==> config.mk <==
export PLATFORM = ihp-sg13g2
export DESIGN_NAME = mc_ctrl
export DESIGN_NICKNAME = d
export VERILOG_FILES = /design/src/rtl/mc_ctrl.sv
export SDC_FILE = /design/constraint.sdc
export NUM_CORES = 1
export LEC_CHECK = 0
export BUFFER_PORTS_ARGS = -buffer_cell sg13g2_buf_2
export CAP_MARGIN = 15
export CORE_MARGIN = 35
export CORE_UTILIZATION = 34
export CTS_BUF_LIST = sg13g2_buf_4 sg13g2_buf_8
export CTS_CLUSTER_DIAMETER = 60
export DETAILED_ROUTE_END_ITERATION = 10
export SETUP_SLACK_MARGIN = 0.05
export SLEW_MARGIN = 20
export SYNTH_ARGS = -nofsm -noshare
export SYNTH_HDL_FRONTEND = slang
export SYNTH_SLANG_ARGS = --single-unit
==> constraint.sdc <==
create_clock -name clk -period 3.5 [get_ports clk]
set_input_delay 0.525 -clock clk [delete_from_list [all_inputs] [get_ports clk]]
set_output_delay 0.525 -clock clk [all_outputs]
set_load 0.03 [all_outputs]
==> src/rtl/mc_ctrl.sv <==
// mc_ctrl: multi-cycle CPU control unit (12-state Moore FSM) driving the memory, register-file and ALU/PC-select controls.
// Latency: controls are registered alongside the state; R 4, lw 5, sw 4, beq 3, j 3, addi 4, illegal 2 cycles, plus 1 per memory wait cycle.
// Backpressure: mem_ready=0 holds IF, MRD and MWR; it is ignored in every other state.
// Ports: clk, rst_n (synchronous, active-low); opcode (IR[31:26]); mem_ready;
//        memory/datapath strobes; alu_src_b, alu_op, pc_source selects; illegal, state, instr_count status.
module mc_ctrl (
    input  logic        clk,
    input  logic        rst_n,
    input  logic [5:0]  opcode,
    input  logic        mem_ready,
    output logic        pc_write,
    output logic        pc_write_cond,
    output logic        i_or_d,
    output logic        mem_read,
    output logic        mem_write,
    output logic        ir_write,
    output logic        mem_to_reg,
    output logic        reg_dst,
    output logic        reg_write,
    output logic        alu_src_a,
    output logic [1:0]  alu_src_b,
    output logic [1:0]  alu_op,
    output logic [1:0]  pc_source,
    output logic        illegal,
    output logic [3:0]  state,
    output logic [15:0] instr_count
);

    typedef enum logic [3:0] {
        S_IF    = 4'd0,
        S_ID    = 4'd1,
        S_MADDR = 4'd2,
        S_MRD   = 4'd3,
        S_MWB   = 4'd4,
        S_MWR   = 4'd5,
        S_EXR   = 4'd6,
        S_WBR   = 4'd7,
        S_BEQ   = 4'd8,
        S_JMP   = 4'd9,
        S_EXI   = 4'd10,
        S_WBI   = 4'd11
    } state_t;

    localparam logic [5:0] OP_RTYPE = 6'b000000;
    localparam logic [5:0] OP_LW    = 6'b100011;
    localparam logic [5:0] OP_SW    = 6'b101011;
    localparam logic [5:0] OP_BEQ   = 6'b000100;
    localparam logic [5:0] OP_J     = 6'b000010;
    localparam logic [5:0] OP_ADDI  = 6'b001000;

    typedef struct packed {
        logic       pc_write;
        logic       pc_write_cond;
        logic       i_or_d;
        logic       mem_read;
        logic       mem_write;
        logic       ir_write;
        logic       mem_to_reg;
        logic       reg_dst;
        logic       reg_write;
        logic       alu_src_a;
        logic [1:0] alu_src_b;
        logic [1:0] alu_op;
        logic [1:0] pc_source;
    } ctrl_t;

    state_t state_q;
    ctrl_t  ctrl_q;
    ctrl_t  ctrl;
    logic   retire;

    function automatic logic legal_op(input logic [5:0] op);
        return (op == OP_RTYPE) || (op == OP_LW) || (op == OP_SW) ||
               (op == OP_BEQ) || (op == OP_J) || (op == OP_ADDI);
    endfunction

    // Moore decode; undecoded states fall through to all-zero controls.
    function automatic ctrl_t decode(input state_t s);
        ctrl_t c;
        c = '0;
        case (s)
            S_IF: begin
                c.mem_read  = 1'b1;
                c.ir_write  = 1'b1;   // qualified by mem_ready at the output
                c.pc_write  = 1'b1;   // qualified by mem_ready at the output
                c.alu_src_b = 2'b01;
            end
            S_ID:    c.alu_src_b = 2'b11;
            S_MADDR: begin
                c.alu_src_a = 1'b1;
                c.alu_src_b = 2'b10;
            end
            S_MRD: begin
                c.mem_read = 1'b1;
                c.i_or_d   = 1'b1;
            end
            S_MWB: begin
                c.reg_write  = 1'b1;
                c.mem_to_reg = 1'b1;
            end
            S_MWR: begin
                c.mem_write = 1'b1;
                c.i_or_d    = 1'b1;
            end
            S_EXR: begin
                c.alu_src_a = 1'b1;
                c.alu_op    = 2'b10;
            end
            S_WBR: begin
                c.reg_write = 1'b1;
                c.reg_dst   = 1'b1;
            end
            S_BEQ: begin
                c.alu_src_a     = 1'b1;
                c.alu_op        = 2'b01;
                c.pc_write_cond = 1'b1;
                c.pc_source     = 2'b01;
            end
            S_JMP: begin
                c.pc_write  = 1'b1;
                c.pc_source = 2'b10;
            end
            S_EXI: begin
                c.alu_src_a = 1'b1;
                c.alu_src_b = 2'b10;
            end
            S_WBI:   c.reg_write = 1'b1;
            default: c = '0;
        endcase
        return c;
    endfunction

    function automatic state_t next_state(input state_t s, input logic [5:0] op, input logic rdy);
        state_t n;
        n = S_IF;
        case (s)
            S_IF:  n = rdy ? S_ID : S_IF;
            S_ID: begin
                case (op)
                    OP_RTYPE:     n = S_EXR;
                    OP_LW, OP_SW: n = S_MADDR;
                    OP_BEQ:       n = S_BEQ;
                    OP_J:         n = S_JMP;
                    OP_ADDI:      n = S_EXI;
                    default:      n = S_IF;
                endcase
            end
            S_MADDR: n = (op == OP_LW) ? S_MRD : S_MWR;
            S_MRD:   n = rdy ? S_MWB : S_MRD;
            S_MWR:   n = rdy ? S_IF : S_MWR;
            S_EXR:   n = S_WBR;
            S_EXI:   n = S_WBI;
            default: n = S_IF;   // MWB, WBR, BEQ, JMP, WBI and unused codes
        endcase
        return n;
    endfunction

    // Edges that complete an instruction; an MWR edge only counts once the write lands.
    assign retire = (state_q == S_MWB) || (state_q == S_WBR) || (state_q == S_BEQ) ||
                    (state_q == S_JMP) || (state_q == S_WBI) ||
                    ((state_q == S_MWR) && mem_ready);

    // Controls are registered from the next state so they are glitch-free in the new state.
    always_ff @(posedge clk) begin
        if (!rst_n) begin
            state_q     <= S_IF;
            ctrl_q      <= decode(S_IF);
            instr_count <= 16'd0;
        end else begin
            state_q <= next_state(state_q, opcode, mem_ready);
            ctrl_q  <= decode(next_state(state_q, opcode, mem_ready));
            if (retire) begin
                instr_count <= instr_count + 16'd1;
            end
        end
    end

    // Reset blanks every control immediately; the IF fetch strobes only fire on the completing cycle.
    always_comb begin
        ctrl = '0;
        if (rst_n) begin
            ctrl = ctrl_q;
            if (state_q == S_IF) begin
                ctrl.ir_write = ctrl_q.ir_write & mem_ready;
                ctrl.pc_write = ctrl_q.pc_write & mem_ready;
            end
        end
    end

    assign illegal       = rst_n && (state_q == S_ID) && !legal_op(opcode);
    assign pc_write      = ctrl.pc_write;
    assign pc_write_cond = ctrl.pc_write_cond;
    assign i_or_d        = ctrl.i_or_d;
    assign mem_read      = ctrl.mem_read;
    assign mem_write     = ctrl.mem_write;
    assign ir_write      = ctrl.ir_write;
    assign mem_to_reg    = ctrl.mem_to_reg;
    assign reg_dst       = ctrl.reg_dst;
    assign reg_write     = ctrl.reg_write;
    assign alu_src_a     = ctrl.alu_src_a;
    assign alu_src_b     = ctrl.alu_src_b;
    assign alu_op        = ctrl.alu_op;
    assign pc_source     = ctrl.pc_source;
    assign state         = state_q;

endmodule
# After elaboration in Yosys (flattened, before gate mapping)
# Cells that the tools add are included.
[op_classes] n_addsub=1 n_eq_ne=27 n_mux=23 n_bitwise=2 reduce_logical=24
[ops] operator="equality test 4 x 3 -> 1 bit, second input constant" n=8
[ops] operator="equality test 4 bit, second input constant" n=8
[ops] operator="one-hot mux 4 bit (7 select lines)" n=1
[ops] operator="one-hot mux 4 bit (5 select lines)" n=1
[ops] operator="adder 16 x 1 -> 16 bit, second input constant" n=1
[ops] operator="equality test 4 x 2 -> 1 bit, second input constant" n=4
[ops] operator="two-way mux 16 bit" n=1
[ops] operator="two-way mux 1 bit" n=13
[ops] operator="equality test 6 bit, second input constant" n=2
[ops] operator="logical OR 1 bit" n=10
[ops] operator="OR reduction 2 bit" n=5
[ops] operator="two-way mux 3 bit" n=3
[ops] operator="equality test 4 x 1 -> 1 bit, second input constant" n=2
[ops] operator="zero test 4 bit" n=2
[ops] operator="one-hot mux 2 bit (2 select lines)" n=2
[ops] operator="equality test 6 x 2 -> 1 bit, second input constant" n=1
[ops] operator="equality test 6 x 3 -> 1 bit, second input constant" n=1
[ops] operator="equality test 6 x 4 -> 1 bit, second input constant" n=1
[ops] operator="zero test 6 bit" n=1
[ops] operator="one-hot mux 2 bit (3 select lines)" n=1
[ops] operator="two-way mux 4 bit" n=1
[ops] operator="OR reduction 4 bit" n=1
[ops] operator="logical AND 1 bit" n=3
[ops] operator="OR reduction 3 bit" n=1
[ops] operator="other kinds (2)" n=3
[word_totals] register_bits=36 input_bits=9 output_inout_bits=37 elab_cells=92

# Logic depth before layout (Yosys ltp)
# Gate-level depths: netlist of run 1.
[logic_depth] depth_word=8 depth_mapped=9 mapped_depth_nobuf=5

# Worst setup path before layout of run 1
# No wires, ideal clock.
[synth_path] path_kind="input to output" startpoint="input port rst_n" endpoint="output port ir_write" arrival_time_ns=1.169 t_required_ns=2.975 slack_ns=1.806 stages=5 n_path_buf=2 cell_sequence="buf_1 -> inv_1 -> buf_1 -> a21oi_1 -> and2_1"
[synth_via] elab_chain_cells=1
[synth_rtl] element="from (decl)" line_no="8" source="input logic rst_n,"
[synth_rtl] element="two-way mux 16 bit" line_no="181" source="if (rst_n) begin"
[synth_rtl] element="to (decl)" line_no="16" source="output logic ir_write,"
# Every way passes these cells.

# Worst setup path after layout of run 1
[layout_path] startpoint="input port rst_n" endpoint="output port mem_read"
[layout_via] elab_chain_cells=1
[layout_rtl] element="two-way mux 16 bit" line_no="181"
[layout_rtl] element="to (decl)" line_no="14" source="output logic mem_read,"
# Every way passes these cells.

==> summary.txt, run 1 <==
Yosys
  • Main flop type after synthesis: sg13g2_dfrbpq_1
  • Post-synthesis instance area: 3852 um^2
  • Top-count cell post-synth: sg13g2_dfrbpq_1
  • Yosys warns: 1
  • Yosys top cell by area: sg13g2_dfrbpq_1
  • Number of register bits inferred by synthesis: 36
  • Average cell area after synthesis: 15.66 um^2
  • Post-synth top area share: 0.4579
  • Fraction of the yosys area taken by sequential cells: 0.4579
  • Most used standard cells in the synthesized netlist: sg13g2_dfrbpq_1 (36), sg13g2_and2_1 (31), sg13g2_nor2_1 (27)
  • Number of distinct standard cells referenced by the synthesized netlist: 32
  • Ranking of synthesized cells by area: sg13g2_dfrbpq_1 (46%), sg13g2_and2_1 (7.3%), sg13g2_mux2_1 (6.6%)
  • Synthesized instance count: 246

STA
  • Unrepaired setup endpoints after global routing: false
  • Share of the cycle needed by the critical path after routing: 0.5320
  • Setup tns final: 0 ns
  • Highest clock rate: 0.5370 GHz
  • Worst slew pin tran: 0.3362 ns
  • Number of hold violations in the final report: 0
  • Setup violation total in the final timing report: 0
  • Pins over their fanout limit: 0
  • Slew HR: 0.8659
  • Final worst clock skew: 0.004080 ns
  • Worst setup slack after layout: 1.638 ns
  • Time the worst path needs with I/O delays and setup: 1.862 ns
  • Max-slew violation count: 0

Detailed routing
  • Number of DRC violations after detailed-routing iteration 0: 64
  • DRT Metal2 WL: 4320 um
  • Number of routed nets with antenna violations: 0
  • Per-cell routed wire length: 22.86 um
  • Metal4 WL post-DR: 103 um
  • Vias: 1885
  • Total wirelength of the detailed-routed design: 7818 um
  • Metal3 WL: 3394 um
  • DRC viols: 0
  • Pre-Repair DR Iteration Count: 4
  • Ratio of routed vias to standard cells: 5.512

Power
  • Logic pwr share: 0.063
  • Fraction of power spent switching nets: 0.1604
  • Portion of total power attributed to the clock network: 0.239
  • Leakage power of the design: 0.4008 uW
  • Power, Total: 799.8 uW
  • IR Drop Worst-Case VDD: 1478 uV
  • Internal power consumption: 671.1 uW
  • Relative contribution of sequential cells to total power: 0.698
  • Power Dens Cells: 173.3 nW/um^2
  • Psw: 128.3 uW

Clock network
  • TritonCTS clock tree: done
  • Root Driver: sg13g2_buf_4
  • Clock latency at the later pin of the worst-skew pair: 0.22 ns
  • Hold buffer count at cts: 0
  • Number of CTS-inserted buffers: 9
  • H-tree lvl count: 3
  • Number of sinks driven by the clock tree: 36
  • Post CTS Setup Buffer Count: 0
  • Worst-case clock buffer depth: 2
  • Clock slew at reported path FFs: 0.04 ns
  • Cts repair resizes: 0

Floorplanning
  • Total die area: 31130 um^2
  • Area of the core region: 10830 um^2
  • Chip Height: 176.4 um
  • Num rows: 27
  • Well tap count: 0
  • X dimension of the die: 176.4 um
  • Starting density of the core: 0.3558
  • Number of top-level pins: 46

Run status
  • Result of the run: finished, final reports clean

Finish
  • Share of layout cells above drive strength 1: 0.1696
  • Final design utilization: 0.4263
  • Post-route design area: 4616 um^2
  • Synthesis-to-finish area growth: 19.83%
  • Total inserted antenna cells: 0
  • Final net count: 349

Setup path
  • Worst endpoint required time: 2.97 ns
  • Max Fanout on Critical Path: 8
  • Worst setup path class: input port to output pin
  • Sort of element at the start of the critical path: input port
  • Arrival time at the worst endpoint: 1.34 ns
  • Type of element capturing the critical path: output pin

Global route
  • First-pass GRT wire length: 11970 um
  • Global Route Usage Sum: 0.03411
  • Number of global-route vias before repair: 1862
  • Number of antenna violations at the first check in global routing: 0
  • Largest net degree at the start of global routing: 9
  • GRT Residual Overflow: 0

Flow run
  • MaxCap Viol Count: 0

Placed design
  • Post-Place Cell Area: 4463 um^2
  • Routability congestion estimate from global placement: 0.5018
  • Worst slack at placement: 1.615 ns
  • Detailed placement HPWL: 6346 um
  • Number of buffers added on ports: 45

Hold path
  • Classification of the worst-slack hold path: register to register
cells in the final DEF (no fill, tap or decap), types with 12 or more instances in the layout:
master,instances
sg13g2_buf_2,45
sg13g2_dfrbpq_1,36
sg13g2_tiehi,36
sg13g2_and2_1,31
sg13g2_nor2_1,27
sg13g2_buf_1,17
sg13g2_o21ai_1,16
sg13g2_inv_1,14
sg13g2_mux2_1,14
sg13g2_a21oi_1,13
sg13g2_nor3_1,12
power groups by stage:
| stage | sequential, uW | clock, uW | combinational [uW] |
|---|---|---|---|
| after detailed placement | 565 | 0 | 50.0 |
| final | 558 | 191 | 50.6 |
| after floorplan | 565 | 0 | 33.1 |
| after global routing | 558 | 217 | 56.2 |
| after CTS | 558 | 198 | 50.1 |
| after global placement | 565 | 0 | 49.1 |
path summary, 6_finish.rpt:
check             cells past startpoint              to  slack [ns]     start
setup / recovery                      6        mem_read        1.64     rst_n
hold / removal                        2       ctrl_q[7]        0.33  state[1]
setup reg to reg                      7  instr_count[9]        2.07  state[1]
hold reg to reg                       2       ctrl_q[7]        0.33  state[1]
through the flow:
| stage | instances | hold WS (ns) |
|---|---|---|
| detailed placement | 329 | 0.3227 |
| finish | 342 | 0.3316 |
| global placement | 329 | 0.3267 |
| CTS | 342 | 0.3342 |
| floorplan | 281 | 0.4075 |
| global route | 342 | 0.3620 |
layout make-up:
class,instances,area [um^2]
clock buffer,9,130.6
clock inverter,4,21.77
fill,699,6211
inverter,10,54.43
multi-input combinational,185,1853
sequential,36,1764
tie,36,261.3
timing repair buffer,62,531.6
cells by family (layout without fill, tap and decap cells):
kind of cell | after synthesis | in the layout | share of synthesized area
AO/OA/AOI/OAI | 35 | 35 | 0.08663
XOR/XNOR | 3 | 3 | 0.01131
buffers and inverters | 24 | 85 | 0.05935
flip-flops | 36 | 36 | 0.4579
multiplexers | 14 | 14 | 0.06595
other | 1 | 36 | 0.001884
AND/OR/NAND/NOR | 133 | 133 | 0.3170
state kept, by name (all words and copies together) (netlist names):
name,flops
ctrl_q,16
instr_count,16
state,4
worst max-delay path, stage by stage:
cell,delay [ns]
sg13g2_buf_2,0.09
sg13g2_buf_1,0.17
sg13g2_buf_1,0.16
sg13g2_buf_1,0.16
sg13g2_and2_1,0.12
sg13g2_buf_2,0.12
metal layers:
metal / vias up / part of all wire / global-route usage
Metal4: 0 / 0.013 / 0
Metal2: 836 / 0.55 / 0.08790
Metal3: 31 / 0.43 / 0.05221
Metal5: - / 0 / 0
Metal1: 1018 / - / -
No activity file was read; power rests on OpenSTA's default activity.
==> inputs of run 2 (changes only) <==
--- a/config.mk
+++ b/config.mk
@@ -5,6 +5,7 @@
 export SDC_FILE = /design/constraint.sdc
 export NUM_CORES = 1
 export LEC_CHECK = 0
+export ABC_AREA = 1
 export BUFFER_PORTS_ARGS = -buffer_cell sg13g2_buf_2
 export CAP_MARGIN = 15
 export CORE_MARGIN = 35
==> constraint.sdc (replaced) <==
create_clock -name clk -period 1.75 [get_ports clk]
set_input_delay 0.2625 -clock clk [delete_from_list [all_inputs] [get_ports clk]]
set_output_delay 0.2625 -clock clk [all_outputs]
set_load 0.03 [all_outputs]
==> run 2 against run 1 <==
  * Clock power grew 97%
  * Via count shrank 15%
  * Final cell count shrank 5.0%
  * Area after synthesis shrank 14%
  * Global-route usage shrank 0.20 points
  * First-iteration DRC count shrank 17%
  * Core utilization grew 1.9 points
  * Largest cell class is now registers
  * Largest power group unchanged
  * Highest routed layer unchanged
==> summary.txt, run 2 <==
Placed design
  • Routability congestion estimate from global placement: 0.4805 (-4.2%)
  • Detailed placement HPWL: 5543 um (-13%)
  • Post-Place Cell Area: 3992 um^2 (-11%)
  • Number of buffers added on ports: 45 (unchanged)

Power
  • Relative contribution of sequential cells to total power: 0.712 (+0.014)
  • Leakage power of the design: 0.3297 uW (-18%)
  • Internal power consumption: 1331 uW (+98%)
  • Psw: 237.2 uW (+85%)
  • Power Dens Cells: 378.5 nW/um^2 (+120%)
  • Fraction of power spent switching nets: 0.1512 (-0.009222)
  • Portion of total power attributed to the clock network: 0.241 (+0.002)
  • IR Drop Worst-Case VDD: 3361 uV (+130%)
  • Logic pwr share: 0.047 (-0.016)

Global route
  • First-pass GRT wire length: 10140 um (-15%)
  • Number of antenna violations at the first check in global routing: 0 (unchanged)
  • Largest net degree at the start of global routing: 9 (unchanged)
  • Number of global-route vias before repair: 1629 (-13%)
  • GRT Residual Overflow: 0 (unchanged)
  • Global Route Usage Sum: 0.03212 (-0.001986)

Yosys
  • Post-synth top area share: 0.5309 (+0.07300)
  • Most used standard cells in the synthesized netlist: sg13g2_inv_1 (42), sg13g2_nand2_1 (38), sg13g2_dfrbpq_1 (36)
  • Average cell area after synthesis: 14.38 um^2 (-8.2%)
  • Main flop type after synthesis: sg13g2_dfrbpq_1
  • Ranking of synthesized cells by area: sg13g2_dfrbpq_1 (53%), sg13g2_nand2_1 (8.3%), sg13g2_inv_1 (6.9%)
  • Post-synthesis instance area: 3322 um^2 (-14%)
  • Number of distinct standard cells referenced by the synthesized netlist: 24 (-25%)
  • Top-count cell post-synth: sg13g2_inv_1
  • Fraction of the yosys area taken by sequential cells: 0.5309 (+0.07300)
  • Number of register bits inferred by synthesis: 36 (unchanged)
  • Synthesized instance count: 231 (-6.1%)
  • Yosys warns: 1 (unchanged)
  • Yosys top cell by area: sg13g2_dfrbpq_1

Setup path
  • Worst endpoint required time: 1.85 ns (-1.12 ns)
  • Slowest stage cell on the critical path: sg13g2_dfrbpq_1
  • Sort of element at the start of the critical path: register
  • Most Frequent Cell on Critical Path: sg13g2_nand2_2
  • Type of element capturing the critical path: register
  • Worst reg2reg startpoint: state[2]
  • Worst setup startpoint: state[2]
  • Max Fanout on Critical Path: 7 (-1)
  • Delay of the slowest cell on the worst path: 0.23 ns (+0.06 ns)
  • Worst setup path class: register to register
  • Cell Chain, Critical Path: nand2_2 > o21ai_1 > nand2_1 > nand2_2 > inv_4 > nor2_2 > nand2_2 > nor4_2 > nand2_2 > nor3_1 > nor3_2
  • Buf/Inv on CP: 1 (-4)
  • Arrival time at the worst endpoint: 1.50 ns (+0.16 ns)
  • Family with the most delay on the worst path: simple AND/OR/NAND/NOR gates

Clock network
  • Number of CTS-inserted buffers: 9 (unchanged)
  • Hold buffer count at cts: 0 (unchanged)
  • H-tree lvl count: 3 (unchanged)
  • Post CTS Setup Buffer Count: 0 (unchanged)
  • Root Driver: sg13g2_buf_4
  • Worst-case clock buffer depth: 2 (unchanged)
  • Clock slew at reported path FFs: 0.04 ns (about the same)
  • Clock latency at the later pin of the worst-skew pair: 0.22 ns (about the same)
  • Number of sinks driven by the clock tree: 36 (unchanged)
  • Cts repair resizes: 0 (unchanged)
  • TritonCTS clock tree: done

Finish
  • Commonest cells after routing, fill and taps aside: sg13g2_inv_1 (46), sg13g2_buf_2 (45), sg13g2_nand2_1 (38)
  • Share of layout cells above drive strength 1: 0.2031 (+0.03349)
  • Total inserted antenna cells: 0 (unchanged)
  • Commonest non-fill, non-tap cell in the layout: sg13g2_inv_1
  • Final net count: 332 (-4.9%)
  • Synthesis-to-finish area growth: 24.74%
  • Post-route design area: 4144 um^2 (-10%)

STA
  • Setup tns final: 0 ns (unchanged)
  • Worst slew pin tran: 0.2448 ns (-0.09142 ns)
  • Setup violation total in the final timing report: 0 (unchanged)
  • Time the worst path needs with I/O delays and setup: 1.400 ns
  • Unrepaired setup endpoints after global routing: false
  • Pins over their fanout limit: 0 (unchanged)
  • Number of hold violations in the final report: 0 (unchanged)
  • Slew HR: 0.9024 (+0.03646)
  • Final worst clock skew: 0.003781 ns (-0.0002987 ns)
  • Max-slew violation count: 0 (unchanged)
  • Share of the cycle needed by the critical path after routing: 0.8002
  • Highest clock rate: 0.7141 GHz

Floorplanning
  • Num rows: 25 (-7.4%)
  • Starting density of the core: 0.3573 (+0.001478)
  • X dimension of the die: 168.9 um (-4.3%)
  • Number of top-level pins: 46 (unchanged)
  • Area of the core region: 9299 um^2 (-14%)
  • Total die area: 28510 um^2 (-8.4%)
  • Well tap count: 0 (unchanged)
  • Chip Height: 168.9 um (-4.3%)

Detailed routing
  • Per-cell routed wire length: 20.37 um (-11%)
  • Number of routed nets with antenna violations: 0 (unchanged)
  • Total wirelength of the detailed-routed design: 6621 um (-15%)
  • Ratio of routed vias to standard cells: 4.917 (-11%)
  • Number of DRC violations after detailed-routing iteration 0: 53 (-17%)
  • Pre-Repair DR Iteration Count: 4 (unchanged)
  • DRC viols: 0 (unchanged)
  • Vias: 1598 (-15%)

Flow run
  • MaxCap Viol Count: 0 (unchanged)

Hold path
  • Classification of the worst-slack hold path: input port to register
  • Startpoint of the most critical hold path: rst_n

Run status
  • Result of the run: finished, final reports clean
run 2: cell count changes after synthesis, sizes merged, moves of 5 or more:
cell,previous run,this run
inv,10,45
nand2,11,42
and2,31,6
mux2,14,0
buf,14,4
o21ai,16,7
nand2b,7,2
nand3b,5,0
nor3,13,18
nor4,9,4
run 2: routing by layer:
layer | vias up | GRT usage | wire length (um)
Metal5 | - | 0 | 0
Metal4 | 0 | 0 | 65
Metal3 | 19 | 0.05266 | 2943
Metal2 | 679 | 0.07840 | 3612
Metal1 | 900 | - | -
run 2: metrics by stage:
step	utilization	setup WS [ns]	power (uW)	cells	hold WS [ns]
after CTS	0.4457	0.3369	1584	325	0.2663
after global placement	0.4293	0.3275	1203	312	0.2910
after global routing	0.4457	0.1557	1627	325	0.2808
after detailed placement	0.4293	0.2962	1204	312	0.2896
after floorplan	-	0.4149	1176	266	0.3638
final	0.4457	0.3497	1569	325	0.2704
run 2: final cells by class:
class / instances / area [um^2]
clock inverter: 4 / 21.77
fill: 614 / 5155
inverter: 45 / 261.3
clock buffer: 9 / 130.6
tie: 36 / 261.3
timing repair buffer: 50 / 444.5
multi-input combinational: 145 / 1261
sequential: 36 / 1764
run 2: power groups by stage:
stage / Combinational (uW) / Sequential [uW] / Clock [uW]
6_report: 74.1 / 1120 / 377
5_1_grt: 83.6 / 1120 / 427
4_1_cts: 74.6 / 1120 / 393
3_5_place_dp: 74.4 / 1130 / 0
3_3_place_gp: 73.2 / 1130 / 0
2_1_floorplan: 44.7 / 1130 / 0
run 2: kinds of logic after synthesis:
| group | count (synthesis) | synth area share |
|---|---|---|
| flops | 36 | 0.5309 |
| xor+xnor | 2 | 0.008738 |
| simple gates | 118 | 0.3015 |
| compound gates | 25 | 0.06936 |
| buf+inv | 49 | 0.08738 |
| other cells | 1 | 0.002185 |
run 2: final timing paths:
check | endpoint | slack [ns] | depth (start not counted)
min | instr_count[8] | 0.27 | 3
max | instr_count[12] | 0.35 | 11
min reg2reg | instr_count[9] | 0.30 | 2
max reg2reg | instr_count[12] | 0.35 | 11
run 2: worst register-to-register path: cells and delay by family, from the launching register on:
family / cells / stage delay (ns)
simple gates: 9 / 0.90
flops: 1 / 0.23
compound gates: 1 / 0.10
buf+inv: 1 / 0.05
==> inputs of run 3 (changes only) <==
==> constraint.sdc (replaced) <==
create_clock -name clk -period 1.1 [get_ports clk]
set_input_delay 0.165 -clock clk [delete_from_list [all_inputs] [get_ports clk]]
set_output_delay 0.165 -clock clk [all_outputs]
set_load 0.03 [all_outputs]
==> run 3 against run 2 <==
  * The flow now finishes with violations (negative setup slack)
  * Via count up 21%
  * First-iteration DRC count up 75%
  * Routed wire length up 23%
  * Global-route usage up 0.58 points
  * Maximum frequency up 9.8%
  * Setup slack worse by 0.53 ns
  * Total power up 64%
  * Combinational power up 120%
  * Flip-flop and latch count unchanged
  * Largest cell class unchanged
  * Largest power group unchanged
==> summary.txt, run 3 (same netlist as run 2, synthesis figures left out) <==
STA
  • Setup tns final: -2.943 ns (-2.943 ns)
  • Setup violation total in the final timing report: 27 (+27)
  • Final worst clock skew: 0.008555 ns (+0.004774 ns)
  • Worst setup slack after layout: -0.1758 ns (-0.5255 ns)
  • Unrepaired setup endpoints after global routing: true
  • Slew HR: 0.8999 (-0.002435)
  • Number of hold violations in the final report: 0 (unchanged)
  • Share of the cycle needed by the critical path after routing: 1.160 (+0.3596)
  • Worst slew pin tran: 0.2509 ns (+0.006104 ns)
  • Pins over their fanout limit: 0 (unchanged)
  • Time the worst path needs with I/O delays and setup: 1.276 ns (-0.1245 ns)
  • Max-slew violation count: 0 (unchanged)
  • Highest clock rate: 0.7838 GHz (+9.8%)

Detailed routing
  • Ratio of routed vias to standard cells: 4.581 (-6.8%)
  • Per-cell routed wire length: 19.32 um (-5.2%)
  • Number of DRC violations after detailed-routing iteration 0: 93 (+75%)
  • Number of routed nets with antenna violations: 0 (unchanged)
  • Pre-Repair DR Iteration Count: 4 (unchanged)
  • DRC viols: 0 (unchanged)
  • Total wirelength of the detailed-routed design: 8151 um (+23%)
  • Vias: 1933 (+21%)

Setup path
  • Type of element capturing the critical path: register
  • Most Frequent Cell on Critical Path: sg13g2_buf_1
  • Slowest stage cell on the critical path: sg13g2_dfrbpq_2
  • Worst endpoint required time: 1.21 ns (-0.64 ns)
  • Buf/Inv on CP: 8 (+7)
  • Delay of the slowest cell on the worst path: 0.20 ns (-0.03 ns)
  • Cell Chain, Critical Path: inv_4 > buf_1 > nand2_2 > buf_1 > nor2_2 > inv_1 > o21ai_1 > nor2_2 > buf_1 > buf_1 > buf_1 > buf_1 > nor2_1
  • Worst setup path class: register to register
  • Max Fanout on Critical Path: 4 (-3)
  • Arrival time at the worst endpoint: 1.39 ns (-0.11 ns)
  • Sort of element at the start of the critical path: register
  • Family with the most delay on the worst path: buffers and inverters

Power
  • Power Dens Cells: 493.5 nW/um^2 (+30%)
  • Leakage power of the design: 0.2782 uW (-16%)
  • IR Drop Worst-Case VDD: 4481 uV (+33%)

Floorplanning
  • Chip Height: 168.9 um (unchanged)
  • Number of top-level pins: 46 (unchanged)
  • Starting density of the core: 0.3573 (unchanged)
  • Area of the core region: 9299 um^2 (unchanged)
  • Well tap count: 0 (unchanged)
  • X dimension of the die: 168.9 um (unchanged)
  • Num rows: 25 (unchanged)
  • Total die area: 28510 um^2 (unchanged)

Finish
  • Final net count: 426 (+28%)
  • Total inserted antenna cells: 0 (unchanged)
  • Share of layout cells above drive strength 1: 0.3578 (+0.1547)
  • Synthesis-to-finish area growth: 57.35%
  • Commonest non-fill, non-tap cell in the layout: sg13g2_buf_1
  • Commonest cells after routing, fill and taps aside: sg13g2_buf_1 (76), sg13g2_buf_2 (61), sg13g2_inv_1 (43)
  • # fillers: 547 (-11%)
  • Final design utilization: 0.5621 (+0.1165)

Clock network
  • Clock slew at reported path FFs: 0.05 ns (about the same)
  • H-tree lvl count: 3 (unchanged)
  • TritonCTS clock tree: done
  • Root Driver: sg13g2_buf_4
  • Worst-case clock buffer depth: 2 (unchanged)
  • Clock latency at the later pin of the worst-skew pair: 0.23 ns (about the same)
  • Hold buffer count at cts: 0 (unchanged)
  • Number of sinks driven by the clock tree: 36 (unchanged)
  • Number of CTS-inserted buffers: 9 (unchanged)

Placed design
  • Routability congestion estimate from global placement: 0.4813 (+0.17%)
  • Detailed placement HPWL: 6204 um (+12%)
  • Worst slack at placement: -0.2373 ns (-0.5335 ns)
  • Number of buffers added on ports: 45 (unchanged)

Global route
  • First-pass GRT wire length: 11920 um (+17%)
  • Number of antenna violations at the first check in global routing: 0 (unchanged)
  • Largest net degree at the start of global routing: 9 (unchanged)
  • GRT Residual Overflow: 0 (unchanged)
  • Number of global-route vias before repair: 1975 (+21%)
  • Global Route Usage Sum: 0.03796 (+0.005837)

Hold path
  • Classification of the worst-slack hold path: input port to register

Flow run
  • MaxCap Viol Count: 0 (unchanged)

Run status
  • Result of the run: complete, but fails checks
  • Violated checks: negative setup slack
[run 3: cell count changes in the layout (fill, tap and decap cells not counted), sizes merged]
cell | before | now
buf | 59 | 153
inv | 49 | 52
[run 3: final timing paths]
path                                      start         endpoint  slack, ns  cells past startpoint
worst min register to register  instr_count[11]  instr_count[11]       0.33                      2
worst min-delay path                      rst_n         state[1]       0.26                      3
worst max-delay path                   state[0]         state[1]      -0.18                     13
worst max register to register         state[0]         state[1]      -0.18                     13
[run 3: what timing repair did]
item                                    CTS  global route
pin swaps                                14            14
setup buffers                            29            17
gates resized for setup                  15            52
endpoints found under the hold margin     0             0
endpoints found under the setup margin   25            33
[run 3: through the flow]
step	power, uW	instance area (um^2)	instances	hold WS (ns)
4_1_cts	2581	4955	418	0.2415
5_1_grt	2679	5227	422	0.2785
3_5_place_dp	1939	4511	373	0.2965
6_report	2580	5227	422	0.2620
3_3_place_gp	1937	4511	373	0.2965
2_1_floorplan	1874	3640	266	0.2733
[run 3: area by class of cell]
type                       instances  area [um^2]  area share
tie                               36        261.3     0.04998
timing repair buffer             144         1252      0.2395
inverter                          45        275.8     0.05276
sequential                        36         1782      0.3409
multi-input combinational        145         1488      0.2846
clock buffer                       9        130.6     0.02499
clock inverter                     7        38.10    0.007289
[run 3: layer usage]
metal,GRT usage,wire length (um),up-vias,part of all wire
Metal1,-,-,1091,-
Metal2,0.09473,4591,819,0.56
Metal4,0,121,0,0.015
Metal3,0.06059,3438,23,0.42
Metal5,0,0,-,0
[run 3: power by group]
group          internal, uW  switching [uW]  total [uW]
clock                   319             319         638
combinational          61.1             102         163
sequential             1770            4.03        1780
total                  2150             425        2580
[run 3: worst reg2reg max path: cells and delay by family (launching register included)]
family	cells	stage delay [ns]
AO/OA/AOI/OAI	1	0.16
buffers and inverters	8	0.51
flip-flops	1	0.20
AND/OR/NAND/NOR	4	0.27
